**src/rtl/tcp_rx_notify_handler.sv**
```systemverilog
// Turns network-stack RX notifications into chunked read-package requests and
// forwards each chunk's payload to the collective engine, tagged with its session ID.
module tcp_rx_notify_handler #(
  parameter int DATA_W  = 512,
  parameter int MAX_PKG = 4096
) (
  input  logic                  aclk,
  input  logic                  aresetn,
  input  logic                  s_notify_valid,
  output logic                  s_notify_ready,
  input  logic [87:0]           s_notify_data,
  output logic                  m_rd_pkg_valid,
  input  logic                  m_rd_pkg_ready,
  output logic [31:0]           m_rd_pkg_data,
  input  logic                  s_rx_meta_valid,
  output logic                  s_rx_meta_ready,
  input  logic [15:0]           s_rx_meta_data,
  input  logic [DATA_W-1:0]     s_axis_tdata,
  input  logic [DATA_W/8-1:0]   s_axis_tkeep,
  input  logic                  s_axis_tlast,
  input  logic                  s_axis_tvalid,
  output logic                  s_axis_tready,
  output logic [DATA_W-1:0]     m_axis_tdata,
  output logic [DATA_W/8-1:0]   m_axis_tkeep,
  output logic                  m_axis_tlast,
  output logic                  m_axis_tvalid,
  output logic [15:0]           m_axis_tdest,
  input  logic                  m_axis_tready,
  output logic [31:0]           closed_cnt,
  output logic                  len_err,
  output logic                  sid_err,
  output logic                  busy
);

  localparam int KEEP_W = DATA_W / 8;
  localparam int POP_W  = $clog2(KEEP_W + 1);
  localparam logic [15:0] MAX_LEN = 16'(MAX_PKG);

  typedef enum logic [1:0] {IDLE, REQ, META, DATA} state_t;

  state_t      state_q, state_d;
  logic [15:0] sid_q, sid_d;
  logic [15:0] rem_q, rem_d;
  logic [15:0] chunk_q, chunk_d;
  logic [16:0] bcnt_q, bcnt_d;
  logic        rd_valid_q, rd_valid_d;
  logic [31:0] rd_data_q, rd_data_d;
  logic [31:0] closed_cnt_q, closed_cnt_d;
  logic        len_err_q, len_err_d;
  logic        sid_err_q, sid_err_d;
  logic        notify_ready_q, notify_ready_d;

  logic [15:0] n_sid, n_len;
  logic        n_closed;
  logic        unused_notify;
  logic [POP_W-1:0] pop;
  logic [16:0] bcnt_sum;
  logic        beat;

  assign n_sid    = s_notify_data[15:0];
  assign n_len    = s_notify_data[31:16];
  assign n_closed = s_notify_data[80];
  assign unused_notify = ^{s_notify_data[87:81], s_notify_data[79:32]};

  function automatic logic [15:0] clip(input logic [15:0] r);
    return (r > MAX_LEN) ? MAX_LEN : r;
  endfunction

  // tkeep is contiguous, but a plain popcount is just as cheap and needs no such assumption
  always_comb begin
    pop = '0;
    for (int i = 0; i < KEEP_W; i++) begin
      pop = pop + POP_W'(s_axis_tkeep[i]);
    end
  end

  assign beat     = (state_q == DATA) && s_axis_tvalid && m_axis_tready;
  assign bcnt_sum = bcnt_q + 17'(pop);

  always_comb begin
    state_d        = state_q;
    sid_d          = sid_q;
    rem_d          = rem_q;
    chunk_d        = chunk_q;
    bcnt_d         = bcnt_q;
    rd_valid_d     = rd_valid_q;
    rd_data_d      = rd_data_q;
    closed_cnt_d   = closed_cnt_q;
    len_err_d      = len_err_q;
    sid_err_d      = sid_err_q;
    case (state_q)
      IDLE: begin
        if (s_notify_valid && notify_ready_q) begin
          if (n_closed) begin
            if (closed_cnt_q != 32'hFFFF_FFFF) closed_cnt_d = closed_cnt_q + 32'd1;
          end else if (n_len != 16'd0) begin
            sid_d      = n_sid;
            rem_d      = n_len;
            rd_valid_d = 1'b1;
            rd_data_d  = {clip(n_len), n_sid};
            state_d    = REQ;
          end
        end
      end
      REQ: begin
        if (rd_valid_q && m_rd_pkg_ready) begin
          rem_d      = rem_q - rd_data_q[31:16];
          chunk_d    = rd_data_q[31:16];
          rd_valid_d = 1'b0;
          state_d    = META;
        end
      end
      META: begin
        if (s_rx_meta_valid) begin
          if (s_rx_meta_data != sid_q) sid_err_d = 1'b1;
          bcnt_d  = '0;
          state_d = DATA;
        end
      end
      DATA: begin
        if (beat) begin
          bcnt_d = bcnt_sum;
          if (s_axis_tlast) begin
            if (bcnt_sum != {1'b0, chunk_q}) len_err_d = 1'b1;
            if (rem_q != 16'd0) begin
              rd_valid_d = 1'b1;
              rd_data_d  = {clip(rem_q), sid_q};
              state_d    = REQ;
            end else begin
              state_d = IDLE;
            end
          end else if (bcnt_sum >= {1'b0, chunk_q}) begin
            // chunk already full but the stack keeps sending; flag it and drain to tlast
            len_err_d = 1'b1;
          end
        end
      end
      default: state_d = IDLE;
    endcase
    notify_ready_d = (state_d == IDLE);
  end

  always_ff @(posedge aclk or negedge aresetn) begin
    if (!aresetn) begin
      state_q        <= IDLE;
      sid_q          <= '0;
      rem_q          <= '0;
      chunk_q        <= '0;
      bcnt_q         <= '0;
      rd_valid_q     <= 1'b0;
      rd_data_q      <= '0;
      closed_cnt_q   <= '0;
      len_err_q      <= 1'b0;
      sid_err_q      <= 1'b0;
      notify_ready_q <= 1'b0;
    end else begin
      state_q        <= state_d;
      sid_q          <= sid_d;
      rem_q          <= rem_d;
      chunk_q        <= chunk_d;
      bcnt_q         <= bcnt_d;
      rd_valid_q     <= rd_valid_d;
      rd_data_q      <= rd_data_d;
      closed_cnt_q   <= closed_cnt_d;
      len_err_q      <= len_err_d;
      sid_err_q      <= sid_err_d;
      notify_ready_q <= notify_ready_d;
    end
  end

  assign s_notify_ready  = notify_ready_q;
  assign m_rd_pkg_valid  = rd_valid_q;
  assign m_rd_pkg_data   = rd_data_q;
  assign s_rx_meta_ready = (state_q == META);
  assign s_axis_tready   = (state_q == DATA) && m_axis_tready;
  assign m_axis_tvalid   = (state_q == DATA) && s_axis_tvalid;
  assign m_axis_tdata    = s_axis_tdata;
  assign m_axis_tkeep    = s_axis_tkeep;
  assign m_axis_tlast    = s_axis_tlast;
  assign m_axis_tdest    = sid_q;
  assign closed_cnt      = closed_cnt_q;
  assign len_err         = len_err_q;
  assign sid_err         = sid_err_q;
  assign busy            = (state_q != IDLE);

endmodule

```
**config.mk**
```make
export PLATFORM = ihp-sg13g2
export DESIGN_NAME = tcp_rx_notify_handler
export DESIGN_NICKNAME = d
export VERILOG_FILES = /design/src/rtl/tcp_rx_notify_handler.sv
export SDC_FILE = /design/constraint.sdc
export NUM_CORES = 1
export LEC_CHECK = 0
export BUFFER_PORTS_ARGS = -buffer_cell sg13g2_buf_1
export CORE_AREA = 20 20 443 446
export DETAILED_ROUTE_END_ITERATION = 16
export DIE_AREA = 0 0 463 466
export PLACE_DENSITY = 0.44
export SYNTH_ARGS = -nofsm -noshare
export SYNTH_HDL_FRONTEND = slang
export SYNTH_SLANG_ARGS = --single-unit
```
**constraint.sdc**
```tcl
create_clock -name aclk -period 12.64 [get_ports aclk]
set_clock_uncertainty 0.15 [all_clocks]
set_input_delay 2.528 -clock aclk [delete_from_list [all_inputs] [get_ports aclk]]
set_output_delay 2.528 -clock aclk [all_outputs]
set_load 0.005 [all_outputs]
```
**ihp-sg13g2_excerpts/config.mk**
```make
# Some lines of ihp-sg13g2/config.mk
# The design's config.mk overrides what is set with ?=.
export DONT_USE_CELLS += \
sg13g2_lgcp_1 \
sg13g2_sighold \
sg13g2_slgcp_1 \
sg13g2_dfrbp_2
export CORE_MARGIN ?= 17.5
export PLACE_DENSITY ?= 0.65
export MIN_ROUTING_LAYER    ?= Metal2
export MAX_ROUTING_LAYER    ?= Metal5
```
**ihp-sg13g2_excerpts/tech.lef**
```lef
# Some lines of ihp-sg13g2/lef/sg13g2_tech.lef
LAYER Metal1
  TYPE ROUTING ;
  DIRECTION HORIZONTAL ;
  PITCH 0.42 ;
  WIDTH 0.16 ;
END Metal1
LAYER Metal2
  TYPE ROUTING ;
  DIRECTION VERTICAL ;
  PITCH 0.48 ;
  WIDTH 0.20 ;
END Metal2
LAYER Metal3
  TYPE ROUTING ;
  DIRECTION HORIZONTAL ;
  PITCH 0.42 ;
  WIDTH 0.20 ;
END Metal3
LAYER Metal4
  TYPE ROUTING ;
  DIRECTION VERTICAL ;
  PITCH 0.48 ;
  WIDTH 0.20 ;
END Metal4
LAYER Metal5
  TYPE ROUTING ;
  DIRECTION HORIZONTAL ;
  PITCH 0.42 ;
  WIDTH 0.20 ;
END Metal5
# Some lines of ihp-sg13g2/lef/sg13g2_stdcell.lef
SITE CoreSite
  CLASS CORE ;
  SIZE 0.48 BY 3.78 ;
END CoreSite
```
**ihp-sg13g2_excerpts/setRC.tcl**
```tcl
# Some lines of ihp-sg13g2/setRC.tcl
# Resistance in kohm and capacitance in pF, per um of wire. Final timing uses extracted values instead.
set_layer_rc -layer Metal2 -resistance 2.53519E-03 -capacitance 1.69121E-04
set_layer_rc -layer Metal3 -resistance 1.54329E-03 -capacitance 1.82832E-04
set_layer_rc -layer Metal4 -resistance 6.31424E-04 -capacitance 1.66454E-04
set_layer_rc -layer Metal5 -resistance 6.84051E-04 -capacitance 8.57431E-05
set_wire_rc -signal -resistance 2.07259E-03 -capacitance 1.73072E-04
set_wire_rc -clock -resistance 2.48603E-03 -capacitance 1.44812E-04
```
**ihp-sg13g2_excerpts/cells.lib**
```liberty
/* Parts of the Liberty data used for synthesis and timing (excerpt, values as in the source).
   Cells: for some kinds of gate, the type with the most total area after synthesis of the first
   run. It also covers part of the worst setup path after layout of the first run. Delay tables are
   given for some arcs of that path, cut to the rows and columns near its slews and loads. Where
   several tables fit an arc's edges, the slowest sets its delay; tables that set no delay on this
   path are left out. Further tables are examples, with their first few index points only. Other
   cells, attributes and tables are omitted. */
/* ihp-sg13g2/lib/sg13g2_stdcell_typ_1p20V_25C.lib */
library (sg13g2_stdcell_typ_1p20V_25C) {
  delay_model : table_lookup;
  capacitive_load_unit (1,pf);
  leakage_power_unit : "1pW";
  time_unit : "1ns";
  voltage_unit : "1V";
  nom_temperature : 25;
  nom_voltage : 1.2;
  operating_conditions (sg13g2_stdcell_typ_1p20V_25C) {
    process : 1;
    temperature : 25;
    voltage : 1.2;
  }
  power_lut_template (POWER_7x7ds1) {
    variable_1 : input_transition_time;
    variable_2 : total_output_net_capacitance;
  }
  lu_table_template (TIMING_DELAY_7x7ds1) {
    variable_1 : input_net_transition;
    variable_2 : total_output_net_capacitance;
  }
  power_lut_template (passive_POWER_7x1ds1) {
    variable_1 : input_transition_time;
  }
  cell (sg13g2_a21oi_2) {
    area : 14.5152;
    pin (Y) {
      direction : "output";
      function : "!((A1*A2)+B1)";
      max_capacitance : 0.6;
      timing () {
        related_pin : "A2";
        timing_sense : negative_unate;
        timing_type : combinational;
        cell_rise (TIMING_DELAY_7x7ds1) {
          index_1 ("0.0186, 0.0966, 0.174, 0.3294");
          index_2 ("0.001, 0.0468");
          values ( \
            "0.0509954, 0.185723", \
            "0.0785486, 0.218856", \
            "0.0945351, 0.246691", \
            "0.115043, 0.29586" \
          );
        }
      }
    }
    pin (A1) {
      direction : "input";
      capacitance : 0.00581304;
    }
    pin (A2) {
      direction : "input";
      capacitance : 0.00608028;
    }
    pin (B1) {
      direction : "input";
      capacitance : 0.00564011;
    }
  }
  cell (sg13g2_buf_1) {
    area : 7.2576;
    cell_leakage_power : 110.317;
    pin (X) {
      direction : "output";
      function : "A";
      max_capacitance : 0.3;
      timing () {
        related_pin : "A";
        timing_sense : positive_unate;
        timing_type : combinational;
        cell_rise (TIMING_DELAY_7x7ds1) {
          index_1 ("0.0186, 0.0966");
          index_2 ("0.0234, 0.039");
          values ( \
            "0.115315, 0.158891", \
            "0.149228, 0.192875" \
          );
        }
      }
      internal_power () {
        related_pin : "A";
        rise_power (POWER_7x7ds1) {
          index_1 ("0.0186, 0.0966");
          index_2 ("0.001, 0.0234, 0.039");
          values ( \
            "0.00571442, 0.00612442, 0.00611389", \
            "0.00544305, 0.00577911, 0.00585591" \
          );
        }
      }
    }
    pin (A) {
      direction : "input";
      capacitance : 0.00226339;
    }
  }
  cell (sg13g2_dfrbpq_1) {
    area : 48.9888;
    cell_leakage_power : 510.516;
    pin (Q) {
      direction : "output";
      function : "IQ";
      max_capacitance : 0.3;
    }
    pin (CLK) {
      direction : "input";
      capacitance : 0.00276968;
      internal_power () {
        rise_power (passive_POWER_7x1ds1) {
          index_1 ("0.0186, 0.0966, 0.174");
          values ( \
            "0.0110468, 0.0106605, 0.0106869" \
          );
        }
      }
    }
    pin (D) {
      direction : "input";
      capacitance : 0.00141962;
    }
    pin (RESET_B) {
      direction : "input";
      capacitance : 0.00508666;
    }
    ff (IQ,IQN) {
      clear : "RESET_B'";
      clocked_on : "CLK";
      next_state : "D";
    }
  }
  cell (sg13g2_nand3_1) {
    area : 9.072;
    pin (Y) {
      direction : "output";
      function : "!(A*B*C)";
      max_capacitance : 0.3;
      timing () {
        related_pin : "C";
        timing_sense : negative_unate;
        timing_type : combinational;
        cell_fall (TIMING_DELAY_7x7ds1) {
          index_1 ("0.3294, 0.6408");
          index_2 ("0.001, 0.0234");
          values ( \
            "0.123249, 0.295429", \
            "0.153729, 0.37037" \
          );
        }
      }
    }
    pin (A) {
      direction : "input";
      capacitance : 0.00287977;
    }
    pin (B) {
      direction : "input";
      capacitance : 0.00300949;
    }
    pin (C) {
      direction : "input";
      capacitance : 0.00297917;
    }
  }
  cell (sg13g2_o21ai_1) {
    area : 9.072;
    cell_leakage_power : 126.64;
    pin (Y) {
      direction : "output";
      function : "!((A1+A2)*B1)";
      max_capacitance : 0.3;
    }
    pin (A1) {
      direction : "input";
      capacitance : 0.00337155;
    }
    pin (A2) {
      direction : "input";
      capacitance : 0.0033406;
    }
    pin (B1) {
      direction : "input";
      capacitance : 0.00320963;
    }
  }
  cell (sg13g2_xnor2_1) {
    area : 14.5152;
    cell_leakage_power : 194.767;
    pin (Y) {
      direction : "output";
      function : "!(A^B)";
      max_capacitance : 0.3;
      timing () {
        related_pin : "A";
        timing_sense : positive_unate;
        timing_type : combinational;
        when : "B";
        cell_rise (TIMING_DELAY_7x7ds1) {
          index_1 ("0.0186, 0.0966, 0.174, 0.3294");
          index_2 ("0.001, 0.0234, 0.039");
          values ( \
            "0.0729248, 0.140903, 0.184162", \
            "0.10391, 0.172873, 0.216345", \
            "0.125105, 0.195179, 0.238819", \
            "0.155739, 0.228027, 0.271689" \
          );
        }
      }
      timing () {
        related_pin : "A";
        timing_sense : non_unate;
        timing_type : combinational;
        cell_rise (TIMING_DELAY_7x7ds1) {
          index_1 ("0.0966, 0.174, 0.3294");
          index_2 ("0.001, 0.0234, 0.039");
          values ( \
            "0.0819378, 0.218583, 0.308879", \
            "0.0990472, 0.246367, 0.337443", \
            "0.12188, 0.295512, 0.392438" \
          );
        }
      }
    }
    pin (A) {
      direction : "input";
      capacitance : 0.00562179;
    }
    pin (B) {
      direction : "input";
      capacitance : 0.00508831;
    }
  }
}
```
## Word-level counts from Yosys, hierarchy flattened

Index checks and enable logic that the tools add are counted.

| word-level totals | value |
|---|---|
| register bits after elaboration | 135 |
| input port bits | 688 |
| output and inout port bits | 665 |
| word-level logic and storage cells | 157 |

| operators by class | value |
|---|---|
| add/subtract/negate cells | 66 |
| $lt $le $gt $ge | 3 |
| eq/ne operators | 15 |
| muxes and demuxes | 37 |
| bitwise gates (word level) | 1 |
| reductions and logical operators | 24 |

Operators by type and width:

| kind | count |
|---|---|
| $add A7 B1 Y7 | 57 |
| $mux W32 | 6 |
| $mux W16 | 6 |
| $pmux W32 S2 | 1 |
| $mux W17 | 2 |
| $pmux W17 S2 | 1 |
| $add A32 B1 Y32 const B | 1 |
| $gt A16 B13 Y1 const B | 2 |
| $ne A32 B32 Y1 const B | 1 |
| $pmux W16 S2 | 1 |
| $reduce_bool A16 Y1 | 2 |
| $add A17 B7 Y17 | 1 |
| $ge A17 B16 Y1 | 1 |
| $ne A17 B16 Y1 | 1 |
| $ne A16 B16 Y1 | 1 |
| $ne A2 B2 Y1 const B | 8 |
| $sub A16 B16 Y16 | 1 |
| $mux W2 | 7 |
| $reduce_and A4 Y1 | 3 |
| $mux W1 | 11 |
| $reduce_bool A2 Y1 | 5 |
| $pmux W2 S4 | 1 |
| $reduce_and A8 Y1 | 1 |
| $add A6 B1 Y7 | 1 |
| other kinds (17) | 24 |

## Depth between registers and ports, before layout

Gate-level depths: netlist of the first run.

| logic depth | value |
|---|---|
| depth after elaboration | 67 |
| gate-level depth with buffers | 28 |
| depth with buffers taken out | 22 |

## Least setup slack after synthesis of the first run

Ideal clock, no wire load.

| timing | value |
|---|---|
| path kind | input -> register |
| start | input s_axis_tkeep[25] |
| end | register len_err_q, in the netlist len_err |
| library setup time | 0.131 ns |
| arrival | 5.980 ns |
| data required time | 12.359 ns |
| slack | 6.379 ns |
| cell stages on the path | 24 |
| path buffers | 2 |
| path through | xnor2_1 -> xnor2_1 -> xnor2_1 -> xnor2_1 -> xor2_1 -> xnor2_1 -> xor2_1 -> mux2_1 -> nor4_2 -> or2_1 -> nand4_1 -> nand4_1 -> buf_4 -> nand2b_1 -> nand3_1 -> a221oi_1 -> buf_4 -> o21ai_1 -> xnor2_1 -> xor2_1 -> and4_1 -> a21oi_1 -> nor4_1 -> a22oi_1 |

| between the ends | value |
|---|---|
| word-level cells in the longest chain between the ends | 43 |
| elaborated cells between the ends (all ways) | 45 |
| classes of those cells | add/sub (40); order compare (1); eq/ne (2); reduce/logical (2) |

Ends and longest elaborated chain:

| element | line | source |
|---|---|---|
| from (decl) | 19 | `input logic [DATA_W/8-1:0] s_axis_tkeep,` |
| $add A7 B1 Y7 (*) (39 in a row) | 73 | `pop = pop + POP_W'(s_axis_tkeep[i]);` |
| $add A17 B7 Y17 (*) | 78 | `assign bcnt_sum = bcnt_q + 17'(pop);` |
| $ge A17 B16 Y1 or $ne A17 B16 Y1 (tied branches) | 132, 124 |  |
| $reduce_bool A2 Y1 (no source line) or $ne A2 B1 Y1 (tied branches) | n/a |  |
| $reduce_and A4 Y1 (no source line) (*) | n/a |  |
| to (signal assigned) | 165 | `len_err_q <= len_err_d;` |
| to (decl) | 49 | `logic len_err_q, len_err_d;` |

Mark *: on every way between the ends. The rest lies on a longest branch, timed or not.
A chain may end at the register's enable or synchronous reset.

## Final worst setup path of the first run

Ends and elaborated chain as after synthesis.

## Use of the excerpt's cells after synthesis of the first run

Instances and area:

| library cell | count | area of all instances (um2) |
|---|---|---|
| dfrbpq_1 | 129 | 6319.6 |
| buf_1 | 650 | 4717.4 |
| xnor2_1 | 151 | 2191.8 |
| o21ai_1 | 121 | 1097.7 |
| nand3_1 | 69 | 626.0 |
| a21oi_2 | 1 | 14.5 |
| types not in the excerpt (26) | 789 | 7629.8 |
| total | 1910 | 22596.8 |

## Cell delays on the worst setup path of the routed design of the first run

Loads are pin plus wire capacitance. Wire resistance can move a delay away from a plain table lookup.

| launch | value |
|---|---|
| path kind | input -> register |
| input arrival | 2.5280 ns |

Arc by arc:

| library cell | pins | transitions | wire delay to the input (ns) | slew at the input (ns) | fanout | output load (pF) | arc delay (ns) |
|---|---|---|---|---|---|---|---|
| buf_1 | A -> X | rise -> rise | 0.0000 | 0.0001 | 6 | 0.0246 | 0.1105 |
| xnor2_1 | A -> Y | rise -> rise | 0.0002 | 0.1062 | 2 | 0.0122 | 0.1531 |
| xnor2_1 | B -> Y | rise -> rise | 0.0001 | 0.1347 | 7 | 0.0332 | 0.2897 |
| xnor2_1 | A -> Y | rise -> rise | 0.0002 | 0.2967 | 6 | 0.0327 | 0.3416 |
| xnor2_1 | A -> Y | rise -> rise | 0.0008 | 0.3074 | 1 | 0.0065 | 0.1691 |
| xor2_1 | B -> X | rise -> rise | 0.0001 | 0.1111 | 4 | 0.0230 | 0.2383 |
| xnor2_1 | A -> Y | rise -> rise | 0.0005 | 0.2163 | 4 | 0.0225 | 0.2536 |
| xor2_1 | A -> X | rise -> rise | 0.0004 | 0.2234 | 5 | 0.0287 | 0.3076 |
| o21ai_1 | A2 -> Y | rise -> fall | 0.0007 | 0.2667 | 3 | 0.0153 | 0.1742 |
| a21oi_2 | A2 -> Y | fall -> rise | 0.0001 | 0.1262 | 3 | 0.0130 | 0.1225 |
| nor2_1 | B -> Y | rise -> fall | 0.0001 | 0.0887 | 1 | 0.0041 | 0.0514 |
| a221oi_1 | B1 -> Y | fall -> rise | 0.0000 | 0.0354 | 2 | 0.0128 | 0.2074 |
| nand4_1 | B -> Y | rise -> fall | 0.0002 | 0.2195 | 5 | 0.0209 | 0.3046 |
| nor2b_1 | B_N -> Y | fall -> fall | 0.0004 | 0.2708 | 2 | 0.0068 | 0.1460 |
| a221oi_1 | B2 -> Y | fall -> rise | 0.0000 | 0.0636 | 1 | 0.0036 | 0.1474 |
| a221oi_1 | C1 -> Y | rise -> fall | 0.0000 | 0.1195 | 2 | 0.0168 | 0.1099 |
| o21ai_1 | A1 -> Y | fall -> rise | 0.0005 | 0.1388 | 6 | 0.0320 | 0.3301 |
| nand3_1 | C -> Y | rise -> fall | 0.0008 | 0.3392 | 4 | 0.0181 | 0.2570 |
| mux2_1 | S -> X | fall -> rise | 0.0001 | 0.1965 | 1 | 0.0041 | 0.1835 |
| nand3_1 | A -> Y | rise -> fall | 0.0000 | 0.0367 | 3 | 0.0131 | 0.1250 |
| nor4_1 | A -> Y | fall -> rise | 0.0001 | 0.1299 | 1 | 0.0078 | 0.2301 |
| nor4_1 | C -> Y | rise -> fall | 0.0001 | 0.1870 | 1 | 0.0040 | 0.0903 |
| a22oi_1 | B2 -> Y | fall -> rise | 0.0000 | 0.0576 | 1 | 0.0019 | 0.0685 |

| at the end point | value |
|---|---|
| arrival | 6.9450 ns |
| data required time | 12.6580 ns |
| slack | 5.7130 ns |

==> results of run 1 <==
==> worst paths after layout <==
path / start / end / slack (ps) / cells after the start
max in group asynchronous: aresetn / closed_cnt[0] / 9140 / 4
min reg2reg: sid_err / sid_err / 130 / 2
max reg2reg: bcnt_q[0] / len_err / 8210 / 22
min in group asynchronous: aresetn / m_rd_pkg_data[1] / 2370 / 1
min: sid_err / sid_err / 130 / 2
max: s_axis_tkeep[25] / len_err / 5710 / 23
==> through the flow <==
step | instance area [um2] | worst slack, ps | hold slack [ps]
detailed placement | 20300 | 5280 | 125
floorplan | 22600 | 6380 | 117
finish | 22500 | 5710 | 130
global placement | 20300 | 5320 | 119
global route | 22500 | 5210 | 70.6
CTS | 22500 | 5580 | 133
==> layout by cell type (no fill, tap or decap), types with 41 or more instances in the layout <==
cell      instances
nand3_1          69
dfrbpq_1        129
and2_1           44
buf_16           49
nor2_1          112
a22oi_1          41
nand2_1         111
xor2_1           41
o21ai_1         121
xnor2_1         151
buf_1           333
a21oi_1         118
inv_1            57
==> logic make-up (layout without fill, tap and decap cells) <==
family / Yosys count / after routing / synth area share [%]
other: 1 / 3 / 0.0321
buffers and inverters: 711 / 439 / 22.5
muxes: 32 / 32 / 2.57
and+or+nand+nor: 510 / 510 / 19.8
AOI/OAI and AO/OA: 335 / 335 / 14.8
DFF: 129 / 129 / 28.0
xor gates and xnor gates: 192 / 192 / 12.3
==> sequential cells by signal (all words and copies together) (netlist names) <==
register and cells:
state_q 2, closed_cnt 32, chunk_q 13, m_rd_pkg_valid 1
s_notify_ready 1, m_axis_tdest 16, len_err 1, rem_q 16
m_rd_pkg_data 29, bcnt_q 17, sid_err 1
==> critical path: cells and delay by family <==
kind            cells  cell delay [ps]
xor+xnor            7             1750
simple gates        7             1210
compound gates      7             1160
mux                 1              180
buf+inv             1              110
==> metal layers <==
layer / vias to the layer above / global-route usage (%) / part of all wire (%) / routed length [um]
Metal4: 90 / 0.181 / 1.0 / 1280
Metal5: - / 0.969 / 3.6 / 4590
Metal2: 5078 / 10.7 / 33 / 41600
Metal3: 201 / 16.6 / 62 / 78500
Metal1: 5324 / - / - / -
==> layout make-up <==
cell class	count	share of cell area, %
multi-input combinational	1069	49.8
sequential	129	28.1
timing repair buffer	333	10.8
clock buffer	49	9.89
inverter	56	1.36
tie	3	0.0969
clock inverter	1	0.0242
==> results.ini, run 1 <==
[outcome]
status = complete, but fails checks
violations = fanout limit

[cts]
cts_tree = done
clockBufferDepth = 3
cts_htree_levels = 5
clk_latency_ps = 310
cts_hold_buf = 0
postCtsSetupRepairBufs = 0
clock_sinks = 129
cts_resized = 0
root_buffer = buf_16
clkTransAtPathRegs_ps = 20
cts_buffers = 49

[final_layout]
diodes = 0
fin_cells = 1640
layout-drive-gt1-share_pct = 3.17
regArea_um2 = 6320
syn_to_final_growth_pct = -0.530
multi_input_comb_area_um2 = 11200
utilization_pct = 12.7
final_net_count = 2329
fillers = 13200

[floorplan]
io-pin-count = 1353
fp.dieW_um = 463
initial_utilization_pct = 12.8
die_y_um = 466
tap_cells = 0
std_cell_rows = 111
dieArea_um2 = 216000
core_area_um2 = 177000

[synthesis]
syn_inst = 1910
synth_area_um2 = 22600
synth_common_cells = 650 x buf_1, 151 x xnor2_1, 129 x dfrbpq_1
yosysUniqueCellTypes = 32
synth-seq-area-share_pct = 28.0
synth_top_area_share_pct = 28.0
post-synth-top-area-cell = dfrbpq_1
synth_ff_type = dfrbpq_1
ys_ff_latch = 129
syn_avg_cell_area_um2 = 11.8
yosys_warnings = 1
synthTopCellsByArea = dfrbpq_1 28%, buf_1 21%, xnor2_1 9.7%
yosysMostFrequentCell = buf_1

[setup_path]
crit_path_start_kind = input pin
crit_fanout = 7
worstPathCellList = buf_1, xnor2_1, xnor2_1, xnor2_1, xnor2_1, xor2_1, xnor2_1, xor2_1, o21ai_1, a21oi_2, nor2_1, a221oi_1, nand4_1, nor2b_1, a221oi_1, a221oi_1, o21ai_1, nand3_1, mux2_1, nand3_1, nor4_1, nor4_1, a22oi_1
crit_path_top_delay_cell = xnor2_1
endpoint_kind = flop
cpMostUsedCell = xnor2_1
path_class = input pin to flop
crit_arrival_ps = 6940
required_ps = 12660
slowest_delay_ps = 340

[timing]
slew_viol_final = 0
rsz0062_at_grt = false
timing.fmax_ghz = 0.144
drv_fanout = 1
finalCritPeriodShare_pct = 54.8
worstMarginPinSlew_ps = 647
hold_violations = 0
fin_setup_tns_ps = 0
period_minus_slack_ps = 6930
slew-limit-headroom_pct = 74.2
finalSetupViolations = 0

[worst_hold_path]
min_path_type = flop to flop

[route]
ant_nets = 0
drc = 0
drt_iter0_drc = 411
vias_per_cell = 6.52
routed_wl_mm = 126
vias = 10700
wire_per_inst_um = 76.8
drtPass1Iterations = 6

[placement]
portBuffers = 270
gp_congestion = 0.871
hpwl_mm = 116
place_inst = 1590

[grt]
grt_max_degree = 17
grt_pass1_vias = 11500
grt_pass1_wl_mm = 154
grt_use_total_pct = 7.32
overflow = 0
antenna_found_initial = 0

[flow_run]
max_cap_viol_count = 0

Power of run 1 is not shown: default switching activity piles up to over one toggle a cycle in this logic, so the estimate is an artifact.
==> run 2: changes to the inputs <==
--- a/config.mk
+++ b/config.mk
@@ -6,10 +6,10 @@
 export NUM_CORES = 1
 export LEC_CHECK = 0
 export BUFFER_PORTS_ARGS = -buffer_cell sg13g2_buf_1
-export CORE_AREA = 20 20 443 446
+export CORE_AREA = 20 20 438 441
 export DETAILED_ROUTE_END_ITERATION = 16
-export DIE_AREA = 0 0 463 466
-export PLACE_DENSITY = 0.44
+export DIE_AREA = 0 0 458 461
+export PLACE_DENSITY = 0.45
 export SYNTH_ARGS = -nofsm -noshare
 export SYNTH_HDL_FRONTEND = slang
 export SYNTH_SLANG_ARGS = --single-unit
==> constraint.sdc (replaced) <==
create_clock -name aclk -period 6.6 [get_ports aclk]
set_clock_uncertainty 0.15 [all_clocks]
set_input_delay 1.32 -clock aclk [delete_from_list [all_inputs] [get_ports aclk]]
set_output_delay 1.32 -clock aclk [all_outputs]
set_load 0.005 [all_outputs]
==> results.ini, run 2 (synthesis gave the netlist of run 1 again) <==
[outcome]
status = complete, but fails checks
violations = fanout limit

[grt]
overflow = 0  ; unchanged
grt_max_degree = 17  ; unchanged
grtUsagemetal3_pct = 17.6  ; +0.95 points
grt_use_total_pct = 7.43  ; +0.11 points
grt_pass1_wl_mm = 153  ; -0.45%
antenna_found_initial = 1  ; +1
metal4_usage_pct = 0.203  ; +0.022 points
grtUsagemetal2_pct = 10.4  ; -0.25 points
top_usage_layer = Metal3
grt_pass1_vias = 11400  ; -0.46%

[setup_path]
crit_arrival_ps = 5750  ; -1190 ps
required_ps = 6610  ; -6050 ps
crit_fanout = 8  ; +1
crit_path_start_kind = input pin
endpoint_kind = flop
r2r_start = bcnt_q[0]
path_class = input pin to flop
ff2ff_path_depth = 22  ; unchanged
cp-startpoint = s_axis_tkeep[25]
regToRegSetupSlack_ps = 2020  ; -6190 ps
r2r-end = len_err

[final_layout]
regArea_um2 = 6320  ; unchanged
final_cell_mix = 335 x buf_1, 151 x xnor2_1, 129 x dfrbpq_1
final_area_um2 = 22500  ; about the same
utilization_pct = 13.0  ; +0.27 points
final_net_count = 2331  ; +0.086%
layout_commonest_cell = buf_1
fillers = 12900  ; -2.2%
largest_reg_flops = 32  ; unchanged
syn_to_final_growth_pct = -0.466  ; about the same
multi_input_comb_area_um2 = 11200  ; unchanged
layout-drive-gt1-share_pct = 3.17  ; -0.0039 points
diodes = 0  ; unchanged

[route]
drtPass1Iterations = 4  ; -2
drt_iter0_drc = 416  ; +1.2%
ant_nets = 0  ; unchanged
drc = 0  ; unchanged
vias = 10800  ; +0.55%
routed_wl_mm = 126  ; +0.17%
vias_per_cell = 6.55  ; +0.43%
wire_per_inst_um = 76.8  ; about the same

[cts]
cts_buffers = 49  ; unchanged
clockBufferDepth = 3  ; unchanged
clock_sinks = 129  ; unchanged
cts_tree = done
cts_htree_levels = 5  ; unchanged
clkTransAtPathRegs_ps = 20  ; about the same
postCtsSetupRepairBufs = 0  ; unchanged
clk_latency_ps = 310  ; about the same
cts_hold_buf = 0  ; unchanged
cts_resized = 0  ; unchanged
root_buffer = buf_16

[placement]
place_ws_ps = 519  ; -4760 ps
portBuffers = 270  ; unchanged
post_dp_cell_area_um2 = 20300  ; about the same
hpwl_mm = 116  ; -0.25%
gp_congestion = 0.829  ; -4.9%

[floorplan]
fp.dieW_um = 458  ; -1.1%
initial_utilization_pct = 13.0  ; +0.26 points
tap_cells = 0  ; unchanged
std_cell_rows = 110  ; -0.90%
die_y_um = 461  ; -1.1%
core_area_um2 = 174000  ; -2.0%
io-pin-count = 1353  ; unchanged
dieArea_um2 = 211000  ; -2.1%

[timing]
slew_viol_final = 0  ; unchanged
finalSetupViolations = 0  ; unchanged
timing.fmax_ghz = 0.174
drv_fanout = 1  ; unchanged
hold_violations = 0  ; unchanged
rsz0062_at_grt = false
worstMarginPinSlew_ps = 431  ; -216 ps
fin_setup_tns_ps = 0  ; unchanged
period_minus_slack_ps = 5740
slew-limit-headroom_pct = 82.8  ; +8.6 points
finalCritPeriodShare_pct = 86.9
setup_slack_ps = 862  ; -4850 ps

[flow_run]
max_cap_viol_count = 0  ; unchanged

[worst_hold_path]
min_path_type = flop to flop
worstHoldStart = sid_err
hold_path_depth = 2  ; unchanged
min_to = sid_err

[run 2: changes by cell type in the layout (fill, tap and decap cells not counted)]
| cell | previous run | this run |
|---|---|---|
| buf_1 | 333 | 335 |
[run 2: final cells by class]
cell class,count,share of cell area [%]
Multi-Input combinational cell,1069,49.7
Sequential cell,129,28.1
Timing Repair Buffer,335,10.8
Clock buffer,49,9.88
Inverter,56,1.36
Tie cell,3,0.0968
Clock inverter,1,0.0242
[run 2: critical path: stages]
cell and delay, ps:
buf_1 120, xnor2_1 160, xnor2_1 290, xnor2_1 180
buf_1 140, o21ai_1 160, nand4_1 190, a21oi_1 140
nor3_1 80, o21ai_1 220, a22oi_1 270, nand3b_1 180
a221oi_1 370, nand3b_1 170, nand3_1 150, a221oi_1 170
a221oi_1 110, o21ai_1 400, nand3_1 270, mux2_1 190
nand3_1 130, nor4_1 210, nor4_1 80, a22oi_1 70
[run 2: how the worst max path moves through the flow]
stage                    to  cells after the start
CTS                 len_err                     24
finish              len_err                     24
global route        len_err                     24
detailed placement  len_err                     23
floorplan           len_err                     24
global placement    len_err                     23
[run 2: layer usage]
metal	wire [um]	share of wire, %	vias to the layer above
Metal1	-	-	5328
Metal2	40600	32	5133
Metal3	81500	65	221
Metal4	964	0.76	70
Metal5	3020	2.4	-
[run 2: stage by stage]
stage / hold slack (ps) / cells
after global placement: 122 / 1592
after CTS: 133 / 1642
final: 127 / 1642
after floorplan: 117 / 1912
after detailed placement: 126 / 1592
after global routing: 145 / 1642
Power of run 2 is left out for the same reason.
==> run 3: changes to the inputs <==
--- a/config.mk
+++ b/config.mk
@@ -5,11 +5,13 @@
 export SDC_FILE = /design/constraint.sdc
 export NUM_CORES = 1
 export LEC_CHECK = 0
+export ABC_AREA = 1
 export BUFFER_PORTS_ARGS = -buffer_cell sg13g2_buf_1
-export CORE_AREA = 20 20 438 441
+export CORE_AREA = 20 20 441 444
 export DETAILED_ROUTE_END_ITERATION = 16
-export DIE_AREA = 0 0 458 461
-export PLACE_DENSITY = 0.45
+export DIE_AREA = 0 0 461 464
+export PLACE_DENSITY = 0.43
+export REMOVE_ABC_BUFFERS = 1
 export SYNTH_ARGS = -nofsm -noshare
 export SYNTH_HDL_FRONTEND = slang
 export SYNTH_SLANG_ARGS = --single-unit
==> results.ini, run 3 <==
[setup_path]
required_ps = 6620  ; about the same
crit_fanout = 5  ; -3
crit_path_top_delay_cell = nand3_1
path_class = input pin to flop
crit_arrival_ps = 5680  ; -70 ps
endpoint_kind = flop
crit_path_start_kind = input pin
slowest_delay_ps = 230  ; -170 ps

[timing]
slew_viol_final = 0  ; unchanged
hold_violations = 0  ; unchanged
fin_setup_tns_ps = 0  ; unchanged
slew-limit-headroom_pct = 82.9  ; about the same
finalSetupViolations = 0  ; unchanged
finalCritPeriodShare_pct = 85.7  ; -1.3 points
drv_fanout = 1  ; unchanged
timing.fmax_ghz = 0.177  ; +1.5%
worstMarginPinSlew_ps = 430  ; -0.768 ps
period_minus_slack_ps = 5650  ; -84.5 ps
setup_slack_ps = 947  ; +84.5 ps
rsz0062_at_grt = false

[grt]
top_usage_layer = Metal2
grtUsagemetal3_pct = 31.3  ; +14 points
grt_max_degree = 17  ; unchanged
grt_pass1_vias = 10500  ; -8.4%
grt_pass1_wl_mm = 349  ; +130%
metal4_usage_pct = 2.58  ; +2.4 points
grt_use_total_pct = 19.1  ; +12 points
antenna_found_initial = 59  ; +58
overflow = 0  ; unchanged
grtUsagemetal2_pct = 43.9  ; +34 points

[floorplan]
tap_cells = 0  ; unchanged
fp.dieW_um = 461  ; +0.66%
die_y_um = 464  ; +0.65%
core_area_um2 = 176000  ; +1.6%
dieArea_um2 = 214000  ; +1.3%
std_cell_rows = 111  ; +0.91%
initial_utilization_pct = 11.9  ; -1.1 points
io-pin-count = 1353  ; unchanged

[synthesis]
yosysMostFrequentCell = buf_1
synth_common_cells = 607 x buf_1, 223 x nand2_1, 184 x inv_1
synth-seq-area-share_pct = 30.0  ; +2.0 points
yosys_warnings = 1  ; unchanged
synth_area_um2 = 21100  ; -6.8%
yosysUniqueCellTypes = 28  ; -13%
ys_ff_latch = 129  ; unchanged
syn_avg_cell_area_um2 = 11.1  ; -6.4%
synth_top_area_share_pct = 30.0  ; +2.0 points
synthTopCellsByArea = dfrbpq_1 30%, buf_1 21%, xnor2_1 7.9%
synth_ff_type = dfrbpq_1
syn_inst = 1901  ; -0.47%
post-synth-top-area-cell = dfrbpq_1

[route]
ant_nets = 0  ; unchanged
drc = 0  ; unchanged
routed_wl_mm = 324  ; +160%
drt_iter0_drc = 1509  ; +260%
wire_per_inst_um = 193  ; +150%
vias = 12400  ; +15%
vias_per_cell = 7.39  ; +13%
drtPass1Iterations = 5  ; +1

[cts]
clockBufferDepth = 3  ; unchanged
root_buffer = buf_16
postCtsSetupRepairBufs = 0  ; unchanged
cts_tree = done
clock_sinks = 129  ; unchanged
clk_latency_ps = 300  ; about the same
cts_hold_buf = 0  ; unchanged
cts_resized = 0  ; unchanged
cts_htree_levels = 5  ; unchanged
cts_buffers = 49  ; unchanged
clkTransAtPathRegs_ps = 20  ; about the same

[placement]
place_ws_ps = 821  ; +302 ps
portBuffers = 270  ; unchanged
hpwl_mm = 315  ; +170%
place_inst = 1621  ; +1.8%
gp_congestion = 1.22  ; +47%

[final_layout]
syn_to_final_growth_pct = 1.06
final_net_count = 2360  ; +1.2%
layout-drive-gt1-share_pct = 5.69  ; +2.5 points
final_cell_mix = 325 x buf_1, 223 x nand2_1, 185 x inv_1
fin_cells = 1676  ; +2.1%
largest_reg_flops = 32  ; unchanged
utilization_pct = 12.1  ; -0.89 points
fillers = 13300  ; +2.9%
layout_commonest_cell = buf_1

[flow_run]
max_cap_viol_count = 0  ; unchanged

[outcome]
status = complete, but fails checks
violations = fanout limit

[worst_hold_path]
min_path_type = flop to flop

## run 3: cell families (layout without fill, tap and decap cells)
logic type / Yosys count / in the layout / share of synthesized area, %
buffers and inverters: 795 / 563 / 25.8
AND/OR/NAND/NOR: 574 / 574 / 22.2
AO/OA/AOI/OAI: 240 / 240 / 10.7
XOR/XNOR: 162 / 162 / 11.2
flip-flops: 129 / 129 / 30.0
other: 1 / 8 / 0.0345
## run 3: path summary, 6_finish.rpt
check	from	endpoint	slack, ps	depth (start not counted)
worst max-delay path	s_axis_tkeep[29]	len_err	950	37
worst min-delay path	closed_cnt[29]	closed_cnt[29]	140	1
worst max register to register	closed_cnt[5]	closed_cnt[26]	1830	42
worst min register to register	closed_cnt[29]	closed_cnt[29]	140	1
max in group asynchronous	aresetn	m_rd_pkg_data[23]	4000	5
min in group asynchronous	aresetn	m_rd_pkg_data[12]	1220	1
## run 3: through the flow
stage	area [um2]	hold WS (ps)
final	21300	137
after global placement	19000	132
after global routing	21300	150
after CTS	21300	139
after detailed placement	19000	132
after floorplan	16700	118
## run 3: critical path: cells and delay by family
family	cells	cell delay (ps)
xor gates and xnor gates	14	2270
and+or+nand+nor	22	2010
buffers and inverters	1	80
## run 3: cell type report
| type | count | area (um2) | area share, % |
|---|---|---|---|
| Clock inverter | 1 | 5.44 | 0.0256 |
| Sequential cell | 129 | 6320 | 29.7 |
| Inverter | 188 | 1030 | 4.86 |
| Clock buffer | 49 | 2220 | 10.4 |
| Multi-Input combinational cell | 976 | 9290 | 43.7 |
| Tie cell | 3 | 21.8 | 0.102 |
| Timing Repair Buffer | 325 | 2360 | 11.1 |
| Antenna cell | 5 | 27.2 | 0.128 |
## run 3: per-layer routing
metal,wire [um],up-vias
Metal5,641,-
Metal4,21200,60
Metal2,154000,6398
Metal1,-,4994
Metal3,147000,931
Power of run 3 is left out for the same reason.
